==> config.mk <==
export PLATFORM = ihp-sg13g2
export DESIGN_NAME = rs_gf_mult_seq
export DESIGN_NICKNAME = d
export VERILOG_FILES = /design/src/rtl/rs_gf_pkg.sv /design/src/rtl/rs_gf_mult_seq_step.sv /design/src/rtl/rs_gf_mult_seq.sv
export SDC_FILE = /design/constraint.sdc
export NUM_CORES = 1
export LEC_CHECK = 0
export BUFFER_PORTS_ARGS = -buffer_cell sg13g2_buf_4
export CORE_MARGIN = 22
export CORE_UTILIZATION = 36
export CTS_BUF_LIST = sg13g2_buf_4
export CTS_CLUSTER_SIZE = 8
export DETAILED_ROUTE_END_ITERATION = 8
export PLACE_DENSITY = 0.53
export SYNTH_ARGS = -nofsm -noshare
export SYNTH_HDL_FRONTEND = slang
export SYNTH_HIERARCHICAL = 1
export SYNTH_SLANG_ARGS = --single-unit
export TNS_END_PERCENT = 10
==> constraint.sdc <==
create_clock -name iclk -period 2.1 [get_ports iclk]
set_clock_uncertainty 0.15 [all_clocks]
set_input_delay 0.21 -clock iclk [delete_from_list [all_inputs] [get_ports iclk]]
set_output_delay 0.21 -clock iclk [all_outputs]
set_load 0.03 [all_outputs]
==> src/rtl/rs_gf_pkg.sv <==
// Shared GF(2^m) types, FSM state encoding and reference arithmetic for the
// sequential RS multiplier slice.
package rs_gf_pkg;

   localparam int GF_MAX_M = 16;

   typedef logic [GF_MAX_M-1:0] gf_t;

   typedef enum logic {
      IDLE = 1'b0,
      BUSY = 1'b1
   } state_t;

   // Multiply by x: irrpol carries the x^m term, so XORing it clears bit m.
   function automatic gf_t gf_xtime(gf_t a, int unsigned irrpol, int unsigned m);
      logic [31:0] t;
      logic [31:0] mask;
      t    = {16'b0, a} << 1;
      mask = (32'd1 << m) - 32'd1;
      if (t[m]) begin
         t = t ^ irrpol;
      end
      return gf_t'(t & mask);
   endfunction

   function automatic gf_t gf_mult_ref(gf_t a, gf_t b, int unsigned irrpol, int unsigned m);
      gf_t r;
      gf_t x;
      r = '0;
      x = a;
      for (int i = 0; i < int'(m); i++) begin
         if (b[i]) begin
            r = r ^ x;
         end
         x = gf_xtime(x, irrpol, m);
      end
      return r;
   endfunction

endpackage

==> src/rtl/rs_gf_mult_seq_step.sv <==
// One multiplier step: nbits MSB-first Horner iterations of acc = acc*x + bit*a
// over GF(2^m), purely combinational.
module rs_gf_mult_seq_step #(
   parameter int m      = 8,
   parameter int irrpol = 285,
   parameter int nbits  = 2
) (
   input  logic [m-1:0]     acc_in,
   input  logic [m-1:0]     a,
   input  logic [nbits-1:0] bsl,
   output logic [m-1:0]     acc_out
);

   localparam logic [m-1:0] POLY = irrpol[m-1:0];

   logic [m-1:0] t;

   // Highest slice bit is the most significant remaining bit of b.
   always_comb begin
      t = acc_in;
      for (int i = nbits - 1; i >= 0; i--) begin
         t = {t[m-2:0], 1'b0} ^ (t[m-1] ? POLY : '0) ^ (bsl[i] ? a : '0);
      end
      acc_out = t;
   end

endmodule

==> src/rtl/rs_gf_mult_seq.sv <==
// Sequential GF(2^m) multiplier, nbits of b per cycle with valid/ready handshake.
// Optional multiply-accumulate mode enabled by defining RS_GF_MULT_SEQ_ACC_EN.
module rs_gf_mult_seq
   import rs_gf_pkg::*;
#(
   parameter int m      = 8,
   parameter int irrpol = 285,
   parameter int nbits  = 2
) (
   input  logic         iclk,
   input  logic         ireset_n,
   input  logic         iclkena,
   input  logic         ival,
   output logic         ordy,
   input  logic [m-1:0] idat_a,
   input  logic [m-1:0] idat_b,
`ifdef RS_GF_MULT_SEQ_ACC_EN
   input  logic         iacc,
`endif
   output logic         oval,
   output logic [m-1:0] odat
);

   localparam int NSTEP = (m + nbits - 1) / nbits;
   localparam int BW    = NSTEP * nbits;
   localparam int CW    = $clog2(NSTEP) + 1;

   state_t          state;
   logic [CW-1:0]   cnt;
   logic [m-1:0]    a_r;
   logic [m-1:0]    acc;
   logic [BW-1:0]   b_sr;
   logic [BW-1:0]   b_pad;
   logic [m-1:0]    st_acc;
   logic [m-1:0]    st_a;
   logic [nbits-1:0] st_b;
   logic [m-1:0]    nxt;
   logic [m-1:0]    result;
`ifdef RS_GF_MULT_SEQ_ACC_EN
   logic            acc_req;
   logic            use_acc;
`endif

   assign b_pad = BW'(idat_b);

   // The first step runs on the accept edge straight from the inputs, so a
   // result costs exactly NSTEP edges and accepts can come back to back.
   always_comb begin
      if (state == IDLE) begin
         st_acc = '0;
         st_a   = idat_a;
         st_b   = b_pad[BW-1 -: nbits];
      end else begin
         st_acc = acc;
         st_a   = a_r;
         st_b   = b_sr[BW-1 -: nbits];
      end
   end

   rs_gf_mult_seq_step #(
      .m      (m),
      .irrpol (irrpol),
      .nbits  (nbits)
   ) u_step (
      .acc_in  (st_acc),
      .a       (st_a),
      .bsl     (st_b),
      .acc_out (nxt)
   );

`ifdef RS_GF_MULT_SEQ_ACC_EN
   assign use_acc = (state == IDLE) ? iacc : acc_req;
   assign result  = nxt ^ (use_acc ? odat : '0);
`else
   assign result  = nxt;
`endif

   // Control FSM and datapath registers; iclkena low freezes everything.
   always_ff @(posedge iclk) begin
      if (!ireset_n) begin
         state <= IDLE;
         cnt   <= '0;
         a_r   <= '0;
         acc   <= '0;
         b_sr  <= '0;
         ordy  <= 1'b1;
         oval  <= 1'b0;
         odat  <= '0;
`ifdef RS_GF_MULT_SEQ_ACC_EN
         acc_req <= 1'b0;
`endif
      end else if (iclkena) begin
         oval <= 1'b0;
         case (state)
            IDLE: begin
               if (ival) begin
                  a_r  <= idat_a;
                  b_sr <= b_pad << nbits;
                  acc  <= nxt;
`ifdef RS_GF_MULT_SEQ_ACC_EN
                  acc_req <= iacc;
`endif
                  if (NSTEP == 1) begin
                     odat <= result;
                     oval <= 1'b1;
                  end else begin
                     cnt   <= CW'(NSTEP - 2);
                     state <= BUSY;
                     ordy  <= 1'b0;
                  end
               end
            end
            BUSY: begin
               acc  <= nxt;
               b_sr <= b_sr << nbits;
               if (cnt == '0) begin
                  odat  <= result;
                  oval  <= 1'b1;
                  ordy  <= 1'b1;
                  state <= IDLE;
               end else begin
                  cnt <= cnt - 1'b1;
               end
            end
            default: begin
               state <= IDLE;
               ordy  <= 1'b1;
            end
         endcase
      end
   end

endmodule

Yosys cells after proc, flatten, opt, wreduce, memory -nomap -nowiden

Index checks and enable logic that the tools add are counted.

Register bits: 38
Logic and storage cells: 45

Bitwise gates (word level): 5
Reductions and logical operators: 6
Add/subtract/negate cells: 1
Multiplexer cells: 22
Equal/unequal tests: 3

Operators with widths:

| cell                                                                    | number |
|---|---|
| 8-bit 2-to-1 mux                                                        | 6 |
| 8-bit case mux with 2 select lines                                      | 2 |
| 8-bit XOR                                                               | 4 |
| 3-bit AND reduction                                                     | 4 |
| 5-bit 2-to-1 mux                                                        | 2 |
| 1-bit 2-to-1 mux                                                        | 6 |
| 3-bit 2-to-1 mux                                                        | 2 |
| 3-bit case mux with 2 select lines                                      | 1 |
| 2-bit inequality test, second input constant                            | 2 |
| 1-bit case mux with 2 select lines                                      | 2 |
| 3-bit logical NOT                                                       | 1 |
| 3-bit by 1-bit subtractor with 3-bit output, second input constant      | 1 |
| 2-bit 2-to-1 mux                                                        | 1 |
| 2-bit by 1-bit inequality test with 1-bit output, second input constant | 1 |
| 2-bit AND reduction                                                     | 1 |
| 1-bit inverter                                                          | 1 |

Longest topological paths before layout

Gate-level depths: netlist (run 1).

Depth after elaboration: 9
Depth in mapped cells: 9

By module

The synthesis (run 1) kept the hierarchy.

By module, submodules not included:

| module              | times used | cells each | area an instance (sq um) | seq. area each (sq um) |
|---|---|---|---|---|
| rs_gf_mult_seq      | 1          | 172        | 3376.6                   | 1763.6 |
| rs_gf_mult_seq_step | 1          | 38         | 439.1                    | 0.0 |

Worst setup path after synthesis (run 1)

No wires, ideal clock.

Path type: flip-flop to flip-flop
Start: register state
End: register acc[3]
Data required time: 1.834 ns
Slack: 0.530 ns
Clock period less this slack: 1.570 ns
Setup time: 0.116 ns
Buffers on the path: 2
Stages on the path, launching flop included: 10
Arrival: 1.304 ns
Path through: dfrbpq_1 buf_8 buf_2 mux2_1 nand2_2 xor2_1 xnor2_1 xnor2_1 mux2_1 and2_1

Longest elaborated chain between the ends: 8
Elaborated cells between the ends (all ways): 16

RTL lines:

| item                                   | RTL line                  | RTL |
|---|---|---|
| from (decl)                            | rs_gf_mult_seq.sv:28      | `state_t state;` |
| from (signal assigned)                 | rs_gf_mult_seq.sv:81      | `state <= IDLE;` |
| from (signal assigned)                 | rs_gf_mult_seq.sv:108     | `state <= BUSY;` |
| from (signal assigned)                 | rs_gf_mult_seq.sv:120     | `state <= IDLE;` |
| 2-bit 2-to-1 mux (*)                   | rs_gf_mult_seq.sv:49      | `if (state == IDLE) begin` |
| net st_b[1]                            | rs_gf_mult_seq.sv:36      | `logic [nbits-1:0] st_b;` |
| 8-bit 2-to-1 mux (*)                   | rs_gf_mult_seq_step.sv:22 | `t = {t[m-2:0], 1'b0} ^ (t[m-1] ? POLY : '0) ^ (bsl[i] ? a : '0);` |
| 8-bit XOR (*)                          | rs_gf_mult_seq_step.sv:22 |  |
| 5-bit 2-to-1 mux                       | rs_gf_mult_seq_step.sv:22 |  |
| 8-bit XOR (*) (2 in series)            | rs_gf_mult_seq_step.sv:22 |  |
| net nxt[3]                             | rs_gf_mult_seq.sv:37      | `logic [m-1:0] nxt;` |
| 8-bit 2-to-1 mux                       | rs_gf_mult_seq.sv:96      | `if (ival) begin` |
| 8-bit case mux with 2 select lines (*) | rs_gf_mult_seq.sv:94      | `case (state)` |
| to (signal assigned)                   | rs_gf_mult_seq.sv:99      | `acc <= nxt;` |
| to (signal assigned)                   | rs_gf_mult_seq.sv:114     | `acc <= nxt;` |
| to (decl)                              | rs_gf_mult_seq.sv:31      | `logic [m-1:0] acc;` |

The timed path passes the listed nets; every way through them passes the cells marked *. The select of a mux whose other input is x is not followed.
A chain may end at the register's enable or synchronous reset.

Worst setup path in the final report (run 1)

Start: register state
End: register acc[3]

Longest elaborated chain between the ends: 8
Elaborated cells between the ends (all ways): 16

RTL lines:

| item                                   | RTL line                  | RTL |
|---|---|---|
| 8-bit 2-to-1 mux (*)                   | rs_gf_mult_seq.sv:49      |  |
| net st_a[7]                            | rs_gf_mult_seq.sv:35      | `logic [m-1:0] st_a;` |
| 8-bit 2-to-1 mux (*)                   | rs_gf_mult_seq_step.sv:22 |  |
| 8-bit XOR (*)                          | rs_gf_mult_seq_step.sv:22 |  |
| 5-bit 2-to-1 mux (*)                   | rs_gf_mult_seq_step.sv:22 |  |
| 8-bit XOR (*) (2 in series)            | rs_gf_mult_seq_step.sv:22 |  |
| net nxt[3]                             | rs_gf_mult_seq.sv:37      |  |
| 8-bit 2-to-1 mux                       | rs_gf_mult_seq.sv:96      |  |
| 8-bit case mux with 2 select lines (*) | rs_gf_mult_seq.sv:94      |  |

Marked as above.

==> results of run 1 <==
==> per-stage QoR <==
| stage | setup WS [ns] | total power [mW] | hold slack, ns |
|---|---|---|---|
| floorplan | 0.530 | 1.16 | 0.123 |
| global placement | 0.491 | 1.21 | 0.140 |
| detailed placement | 0.428 | 1.21 | 0.144 |
| CTS | 0.417 | 1.55 | 0.00809 |
| global route | 0.343 | 1.60 | 0.0147 |
| finish | 0.425 | 1.53 | 0.0265 |
==> how the worst min path moves through the flow <==
| stage | to | startpoint | depth (start not counted) | slack [ns] |
|---|---|---|---|---|
| global route | b_sr[3]$_SDFFE_PN0P_ | ival | 3 | 0.01 |
| global placement | b_sr[3]$_SDFFE_PN0P_ | b_sr[3]$_SDFFE_PN0P_ | 2 | 0.14 |
| detailed placement | cnt[2]$_SDFFE_PN0P_ | cnt[2]$_SDFFE_PN0P_ | 2 | 0.14 |
| floorplan | b_sr[2]$_SDFFE_PN0P_ | b_sr[2]$_SDFFE_PN0P_ | 2 | 0.12 |
| finish | b_sr[2]$_SDFFE_PN0P_ | idat_b[0] | 3 | 0.03 |
| CTS | b_sr[3]$_SDFFE_PN0P_ | idat_b[1] | 3 | 0.008 |
==> power breakdown <==
group	internal [mW]	switching (mW)
clock	0.163	0.167
sequential	0.971	0.0124
combinational	0.116	0.0986
total	1.25	0.278
==> cell families (layout without fill, tap and decap cells) <==
kind of cell | after synthesis | count (layout)
AO/OA/AOI/OAI | 11 | 11
XOR/XNOR | 22 | 22
buffers and inverters | 15 | 61
flip-flops | 36 | 36
multiplexers | 38 | 38
other | 1 | 36
AND/OR/NAND/NOR | 87 | 87
==> metal layers <==
metal   vias to the layer above  GRT usage [%]  part of all wire (%)
Metal1                      840              -                     -
Metal5                        -              0                     0
Metal4                        0              0                  0.11
Metal3                        4           7.53                    51
Metal2                      614           9.02                    49
==> state kept, by name, indices dropped and copies added, names as in the netlist <==
| signal | flops |
|---|---|
| a_r | 8 |
| acc | 8 |
| odat | 8 |
| b_sr | 6 |
| cnt | 3 |
| ordy | 1 |
| oval | 1 |
| state | 1 |
==> worst register-to-register path: stages, from the launching register on <==
cell	delay, ns
dfrbpq_1	0.23
buf_1	0.21
mux2_1	0.24
nand2_2	0.05
xor2_1	0.16
xnor2_1	0.18
xnor2_1	0.14
mux2_1	0.12
and2_1	0.08
==> Yosys cell counts <==
library cell	n
nor3_1	6
or2_1	2
xor2_1	7
nand2_1	19
buf_2	5
nor2_1	5
o21ai_1	5
inv_1	3
nand2b_1	1
a21oi_1	6
dfrbpq_1	36
nor2b_1	4
nand3b_1	3
mux2_1	38
buf_4	1
or3_1	1
nand2_2	1
xnor2_1	15
tiehi	1
buf_1	3
buf_8	3
and2_1	42
nand4_1	2
nor2_2	1
==> final cells by class <==
type                            count  area, µm²  area share (%)
Clock buffer                        9        131            2.83
Sequential cell                    36       1760            38.2
Clock inverter                      4       21.8           0.472
Inverter                            3       16.3           0.354
Multi-Input combinational cell    158       1880            40.6
Tie cell                           36        261            5.66
Timing Repair Buffer               45        548            11.9
==> run_results.csv, run 1 <==
group,metric,value,unit
status,status,"finished, final reports clean",
finish,layout_commonest_cell,"and2_1",
min_path,hold_path_class,"primary input to flip-flop",
finish,num-nets-final,309,
setup_path,slowest_stage,"mux2_1",
synthesis,yosysTopAreaCell,"dfrbpq_1",
setup_path,crit_required,2.06,ns
finish,fin_util,44.0,%
drt,drc,0,
sta,fin_crit,1.67,ns
sta,fmax,597,MHz
job,cap_violations,0,
sta,rsz0062_at_grt,"no",
floorplan,die_h,147,µm
synthesis,muxShareOfSynthArea,18.1,%
drt,final_antenna_net_count,0,
drt,wire_per_inst,21.0,µm
pwr,powerDensity,331,mW/mm²
setup_path,reg2reg_to,"acc[3]$_SDFFE_PN0P_",
synthesis,synth_xor_area_share,8.37,%
pwr,p_leak,387,nW
clock_tree,root_buffer,"buf_4",
synthesis,syn_avg_cell_area,18.2,µm²
floorplan,start_util,36.4,%
place,portBuffers,29,
synthesis,synth_comb_area_leader,"simple AND/OR/NAND/NOR gates",
sta,setup_violations,0,
setup_path,worst-path-max-fanout,7,
setup_path,worstSetupStartpointType,"flip-flop",
place,placed_area,0.00445,mm²
floorplan,rows,27,
synthesis,syn_area,0.00382,mm²
setup_path,cp_slowest_stage_delay,0.24,ns
sta,timing.final.max_slew_violations,0,
place,dp_hpwl,4.82,mm
global_routing,first_global_vias,1671,
clock_tree,cts_htree_levels,3,
global_routing,grt_pass1_wl,9.73,mm
sta,period_share,79.7,%
floorplan,core,0.0105,mm²
synthesis,netlist_instances,210,
place,dp.cells,277,
sta,slew_headroom,80.2,%
setup_path,cp_data_arrival_time,1.64,ns
pwr,irDropWorstVdd,0.00253,V
clock_tree,cts_resized,0,
clock_tree,path_clk_slew,0.04,ns
finish,diodes,0,
synthesis,yosys.area_share.simple,20.1,%
setup_path,crit_type,"flip-flop to flip-flop",
setup_path,reg2reg_setup_slack,0.43,ns
drt,vias,1458,
synthesis,synth_cell_type_count,24,
global_routing,grt_max_degree,9,
clock_tree,clock_sinks,36,
drt,route.metal3.wl,3.09,mm
finish,final_cell_count_no_fill,291,
finish,final_cell_mix,"42 x and2_1, 38 x mux2_1, 38 x buf_4",
setup_path,critPathTopFamily,"XOR/XNOR gates",
drt,dr_wl_metal4,7,µm
setup_path,startpoint,"state$_SDFFE_PN0P_",
clock_tree,ctsLongestPathBuffers,2,
drt,drt-initial-drc-count,39,
synthesis,yosys.area.top_type_share,46.2,%
setup_path,cp.depth,8,
clock_tree,cts_tree,"built",
sta,tns,0,ns
synthesis,synth_area_leaders,"dfrbpq_1 46%, mux2_1 18%, and2_1 10%",
sta,drv_fanout,0,
sta,hold_viol,0,
setup_path,worstRegToRegCells,8,
setup_path,crit_chain,"buf_1 > mux2_1 > nand2_2 > xor2_1 > xnor2_1 > xnor2_1 > mux2_1 > and2_1",
finish,drive_gt1_share,14.1,%
finish,area.growth.synth_to_final,21.0,%
clock_tree,clk_latency,0.23,ns
drt,vias_per_cell,5.01,
floorplan,nWellTaps,0,
global_routing,overflow,0,
setup_path,cp-endpoint,"acc[3]$_SDFFE_PN0P_",
clock_tree,cts_setup_buffers,0,
synthesis,ys_warn_count,4,
synthesis,synth-seq-cells,36,
floorplan,design.die.area,0.0216,mm²
sta,tightest_slew,0.496,ns
finish,design_area,0.00462,mm²
setup_path,worstReg2RegStart,"state$_SDFFE_PN0P_",
global_routing,antenna_found_initial,0,
floorplan,pin_count,30,
setup_path,path_buf_inv,1,
synthesis,yosysSeqAreaShare,46.2,%
floorplan,fp.dieW,147,µm
global_routing,gr-usage-all-layers,4.11,%
drt,totalWireLength,6.11,mm
setup_path,end_kind,"flip-flop",
clock_tree,cts_made_buffers,9,
place,gp_congestion,0.506,
drt,drt-pass1-iter-count,4,
finish,fillers,655,
clock_tree,cts_hold_buffers,0,
synthesis,synth_compound_area_share,2.62,%
drt,wl_metal2,3.01,mm
(Power assumes the default switching activity.)
==> run 2, diff against run 1 <==
- clock period: 2.1 -> 1.65 ns (I/O delays scaled with it)
==> run 2 against run 1 <==
  * Routed wire length rose by 2.6%
  * Power is 29% higher
  * Utilization rose by 1.2 points
  * Sequential cell count stayed put
  * Critical path depth stayed put
  * Fmax increased by 8.6%
  * Global-route usage up 0.24 points
  * Design area up 2.7%
  * First-iteration DRC count up 31%
  * Worst setup slack worse by 0.32 ns
  * Sequential power increased by 27%
  * Largest power group unchanged
==> run_results.csv, run 2 (synthesis results as in run 1) <==
group,metric,value,unit
status,status,"finished, final reports clean",
finish,final_cell_mix,"42 x and2_1, 38 x mux2_1, 38 x buf_4",
setup_path,reg2reg_setup_slack,0.11,ns
finish,num-nets-final,317,
clock_tree,cts_htree_levels,3,
floorplan,rows,27,
sta,rsz0062_at_grt,"no",
clock_tree,clk_latency,0.23,ns
global_routing,antenna_found_initial,0,
setup_path,critPathTopFamily,"XOR/XNOR gates",
drt,drt-initial-drc-count,51,
setup_path,slowest_stage,"dfrbpq_2",
place,portBuffers,29,
setup_path,crit_type,"flip-flop to flip-flop",
finish,design_area,0.00474,mm²
pwr,powerDensity,415,mW/mm²
clock_tree,cts_made_buffers,9,
global_routing,overflow,0,
place,placed_area,0.00447,mm²
drt,drt-pass1-iter-count,4,
setup_path,crit_chain,"buf_2 > buf_2 > and2_1 > xor2_1 > xnor2_1 > xnor2_1 > mux2_1 > and2_1",
sta,period_share,93.4,%
drt,totalWireLength,6.27,mm
global_routing,use_metal4,0,%
global_routing,gr-usage-all-layers,4.35,%
place,pre_cts_slack,0.0512,ns
setup_path,worst-path-max-fanout,8,
clock_tree,path_clk_slew,0.04,ns
drt,vias,1500,
min_path,hold_path_class,"primary input to flip-flop",
floorplan,design.die.area,0.0216,mm²
setup_path,cp_slowest_stage_delay,0.24,ns
global_routing,grt_max_degree,9,
finish,top_regs,"a_r x8, acc x8, odat x8",
floorplan,start_util,36.4,%
global_routing,grt_use_metal2,10.0,%
drt,final_antenna_net_count,0,
floorplan,pin_count,30,
sta,fmax,649,MHz
global_routing,top_usage_layer,"Metal2",
clock_tree,root_buffer,"buf_4",
drt,wire_per_inst,21.0,µm
pwr,irDropWorstVdd,0.00299,V
finish,area.growth.synth_to_final,24.3,%
floorplan,nWellTaps,0,
sta,whs,0.0471,ns
global_routing,grt_pass1_wl,10.0,mm
setup_path,path_buf_inv,2,
setup_path,worstSetupStartpointType,"flip-flop",
finish,drive_gt1_share,16.1,%
finish,diodes,0,
setup_path,worstRegToRegCells,8,
clock_tree,ctsLongestPathBuffers,2,
clock_tree,cts_tree,"built",
sta,fin_crit,1.54,ns
setup_path,cp.depth,8,
sta,tightest_slew,0.255,ns
global_routing,first_global_vias,1673,
sta,timing.final.max_slew_violations,0,
drt,drc,0,
drt,vias_per_cell,5.02,
sta,hold_viol,0,
setup_path,reg2reg_to,"acc[5]$_SDFFE_PN0P_",
clock_tree,clock_sinks,36,
finish,fin_util,45.2,%
sta,setup_slack,0.108,ns
setup_path,cp-endpoint,"acc[5]$_SDFFE_PN0P_",
floorplan,fp.dieW,147,µm
setup_path,cp_data_arrival_time,1.51,ns
sta,setup_violations,0,
job,cap_violations,0,
finish,layout_commonest_cell,"and2_1",
global_routing,use_metal3,7.65,%
place,gp_congestion,0.503,
floorplan,die_h,147,µm
sta,tns,0,ns
pwr,p_leak,382,nW
setup_path,startpoint,"state$_SDFFE_PN0P_",
sta,drv_fanout,0,
setup_path,end_kind,"flip-flop",
floorplan,core,0.0105,mm²
place,dp_hpwl,4.81,mm
sta,slew_headroom,89.8,%
setup_path,crit_required,1.62,ns
setup_path,worstReg2RegStart,"state$_SDFFE_PN0P_",
run 2: cell count changes in the layout (fill, tap and decap cells not counted):
cell | before | now
buf_1 | 14 | 10
buf_2 | 1 | 7
dfrbpq_1 | 36 | 35
dfrbpq_2 | 0 | 1
dlygate4sd3_1 | 1 | 7
run 2: area by class of cell:
type	count	area, µm²
Fill cell	649	5740
Multi-Input combinational cell	158	1880
Sequential cell	36	1770
Timing Repair Buffer	53	671
Tie cell	36	261
Clock buffer	9	131
Clock inverter	4	21.8
Inverter	3	16.3
run 2: repair_timing:
item,4_1_cts,5_1_grt
setup buffers,0,0
hold endpoints to repair,5,0
resized for setup,0,1
hold buffers,7,0
endpoints found under the setup margin,0,9
run 2: how the worst min path moves through the flow:
stage,cells past startpoint,start,end,slack [ns]
floorplan,2,b_sr[2]$_SDFFE_PN0P_,b_sr[2]$_SDFFE_PN0P_,0.12
global placement,2,b_sr[5]$_SDFFE_PN0P_,b_sr[5]$_SDFFE_PN0P_,0.14
detailed placement,2,b_sr[3]$_SDFFE_PN0P_,b_sr[3]$_SDFFE_PN0P_,0.14
CTS,3,idat_a[5],a_r[5]$_SDFFE_PN0P_,0.04
global route,3,idat_a[7],a_r[7]$_SDFFE_PN0P_,0.02
finish,3,idat_a[2],a_r[2]$_SDFFE_PN0P_,0.05
run 2: worst min-delay path, delay by kind of cell:
kind / cells / cell delay [ns]
buffers and inverters: 1 / 0.06
multiplexers: 1 / 0.11
AND/OR/NAND/NOR: 1 / 0.07
run 2: per-stage QoR:
| step | total power [mW] | cells |
|---|---|---|
| after CTS | 1.99 | 299 |
| after detailed placement | 1.55 | 279 |
| final | 1.97 | 299 |
| after global placement | 1.54 | 279 |
| after floorplan | 1.47 | 245 |
| after global routing | 2.06 | 299 |
run 2: where the power goes:
group          switching, mW  internal (mW)  total, mW
sequential            0.0171           1.24       1.25
combinational          0.127          0.158      0.286
clock                  0.220          0.207      0.428
total                  0.365           1.60       1.97
run 2: per-layer routing:
layer	vias to the layer above	wire, µm
Metal1	859	-
Metal2	633	3130
Metal3	8	3090
Metal4	0	42
Metal5	-	0
==> run 3, diff against run 2 <==
- CELL_PAD_IN_SITES_DETAIL_PLACEMENT: not set -> 1
- CELL_PAD_IN_SITES_GLOBAL_PLACEMENT: not set -> 1
- CTS_CLUSTER_SIZE: 8 -> 5
- PLACE_DENSITY: 0.53 -> 0.63
==> run 3 against run 2 <==
  * Global-route usage increased by 0.23 points
  * Highest routed layer unchanged
  * Count of clock-buffer cells in the layout unchanged
  * Via count is 1.4% higher
  * Critical path type unchanged
==> run_results.csv, run 3 (synthesis results as in run 1) <==
group,metric,value,unit
drt,drc,0,
clock_tree,clock_sinks,36,
sta,period_share,91.7,%
setup_path,cp_data_arrival_time,1.47,ns
status,status,"finished, final reports clean",
setup_path,worstRegToRegCells,8,
floorplan,design.die.area,0.0216,mm²
pwr,seqPwrFrac,63.9,%
sta,timing.final.max_slew_violations,0,
place,dp_hpwl,5.34,mm
floorplan,fp.dieW,147,µm
finish,diodes,0,
pwr,p_int,1.60,mW
global_routing,antenna_found_initial,0,
clock_tree,clk_latency,0.23,ns
job,cap_violations,0,
drt,totalWireLength,6.62,mm
min_path,whs_path_depth,3,
sta,fmax,661,MHz
finish,area.growth.synth_to_final,23.6,%
sta,rsz0062_at_grt,"no",
setup_path,worstReg2RegStart,"state$_SDFFE_PN0P_",
min_path,min_to,"a_r[6]$_SDFFE_PN0P_",
pwr,p_sw,0.361,mW
min_path,hp-start,"idat_a[6]",
setup_path,crit_type,"flip-flop to flip-flop",
global_routing,gr-usage-all-layers,4.58,%
clock_tree,cts_setup_buffers,0,
sta,slew_headroom,91.3,%
pwr,swShare,18.4,%
pwr,power.total,1.96,mW
finish,drive_gt1_share,14.7,%
floorplan,start_util,36.4,%
clock_tree,ctsLongestPathBuffers,2,
finish,final_cell_count_no_fill,299,
drt,drt-pass1-iter-count,4,
floorplan,nWellTaps,0,
finish,layout_commonest_cell,"and2_1",
finish,num-nets-final,317,
clock_tree,root_buffer,"buf_4",
floorplan,core,0.0105,mm²
setup_path,reg2reg_to,"acc[3]$_SDFFE_PN0P_",
finish,top_regs,"a_r x8, acc x8, odat x8",
pwr,irDropWorstVdd,0.00287,V
clock_tree,cts_tree,"built",
finish,final_cell_mix,"42 x and2_1, 38 x mux2_1, 38 x buf_4",
setup_path,reg2reg_setup_slack,0.14,ns
setup_path,end_kind,"flip-flop",
sta,setup_violations,0,
pwr,powerDensity,415,mW/mm²
place,dp.cells,281,
place,gp_congestion,0.499,
setup_path,worstSetupStartpointType,"flip-flop",
sta,drv_fanout,0,
pwr,p_comb_share,14.5,%
pwr,clock_power_share,21.5,%
sta,hold_viol,0,
drt,drt-initial-drc-count,51,
floorplan,rows,27,
drt,final_antenna_net_count,0,
setup_path,crit_required,1.61,ns
drt,vias_per_cell,5.09,
global_routing,first_global_vias,1759,
sta,tightest_slew,0.217,ns
global_routing,overflow,0,
sta,whs,0.0517,ns
place,portBuffers,29,
drt,vias,1521,
clock_tree,cts_made_buffers,9,
drt,wire_per_inst,22.1,µm
floorplan,pin_count,30,
global_routing,grt_max_degree,9,
setup_path,worst-path-max-fanout,6,
min_path,hold_path_class,"primary input to flip-flop",
floorplan,die_h,147,µm
sta,tns,0,ns
pwr,p_leak,358,nW
sta,fin_crit,1.51,ns
clock_tree,path_clk_slew,0.04,ns
global_routing,grt_pass1_wl,10.7,mm
clock_tree,cts_htree_levels,3,
-- run 3: repair_timing --
action	in CTS	in global routing
setup endpoints to repair	0	7
hold buffers	5	0
endpoints found under the hold margin	4	0
resized for setup	0	2
-- run 3: layout make-up --
cell class / instances / area [µm²]
Fill cell: 732 / 5770
Tie cell: 36 / 261
Multi-Input combinational cell: 158 / 1880
Inverter: 3 / 16.3
Timing Repair Buffer: 53 / 648
Sequential cell: 36 / 1760
Clock inverter: 4 / 21.8
Clock buffer: 9 / 131
-- run 3: per-stage QoR --
stage / cell area [µm²] / util (%) / setup slack, ns
after global placement: 4480 / 42.7 / 0.151
after global routing: 4720 / 45.0 / 0.00182
after detailed placement: 4480 / 42.7 / 0.0981
after CTS: 4710 / 45.0 / 0.0795
after floorplan: 4070 / - / 0.0800
final: 4720 / 45.0 / 0.136
-- run 3: critical path, stage by stage, from the launching register on --
cell	delay, ns
dfrbpq_1	0.26
buf_1	0.17
mux2_1	0.20
nand2_1	0.05
xor2_1	0.13
xnor2_1	0.11
xnor2_1	0.12
mux2_1	0.12
and2_1	0.08
-- run 3: worst max-delay path by stage --
stage | start | to | slack (ns) | depth (start not counted)
finish | state$_SDFFE_PN0P_ | acc[3]$_SDFFE_PN0P_ | 0.14 | 8
global route | state$_SDFFE_PN0P_ | acc[6]$_SDFFE_PN0P_ | 0.002 | 8
CTS | state$_SDFFE_PN0P_ | acc[0]$_SDFFE_PN0P_ | 0.08 | 6
detailed placement | state$_SDFFE_PN0P_ | acc[0]$_SDFFE_PN0P_ | 0.1 | 6
global placement | state$_SDFFE_PN0P_ | acc[4]$_SDFFE_PN0P_ | 0.15 | 8
floorplan | state$_SDFFE_PN0P_ | acc[3]$_SDFFE_PN0P_ | 0.08 | 9
-- run 3: routing by layer --
layer   global-route usage (%)  part of all wire, %  vias up  wire [µm]
Metal1                       -                    -      860          -
Metal2                    11.1                   52      659       3440
Metal3                    7.61                   48        2       3170
Metal4                       0                0.076        0          5
Metal5                       0                    0        -          0
-- run 3: power groups by stage --
stage                     clock network [mW]  logic, mW  registers [mW]
final                                  0.422      0.285            1.25
after global routing                   0.475      0.317            1.25
after CTS                              0.441      0.289            1.25
after detailed placement                   0      0.280            1.27
after global placement                     0      0.278            1.27
after floorplan                            0      0.203            1.27
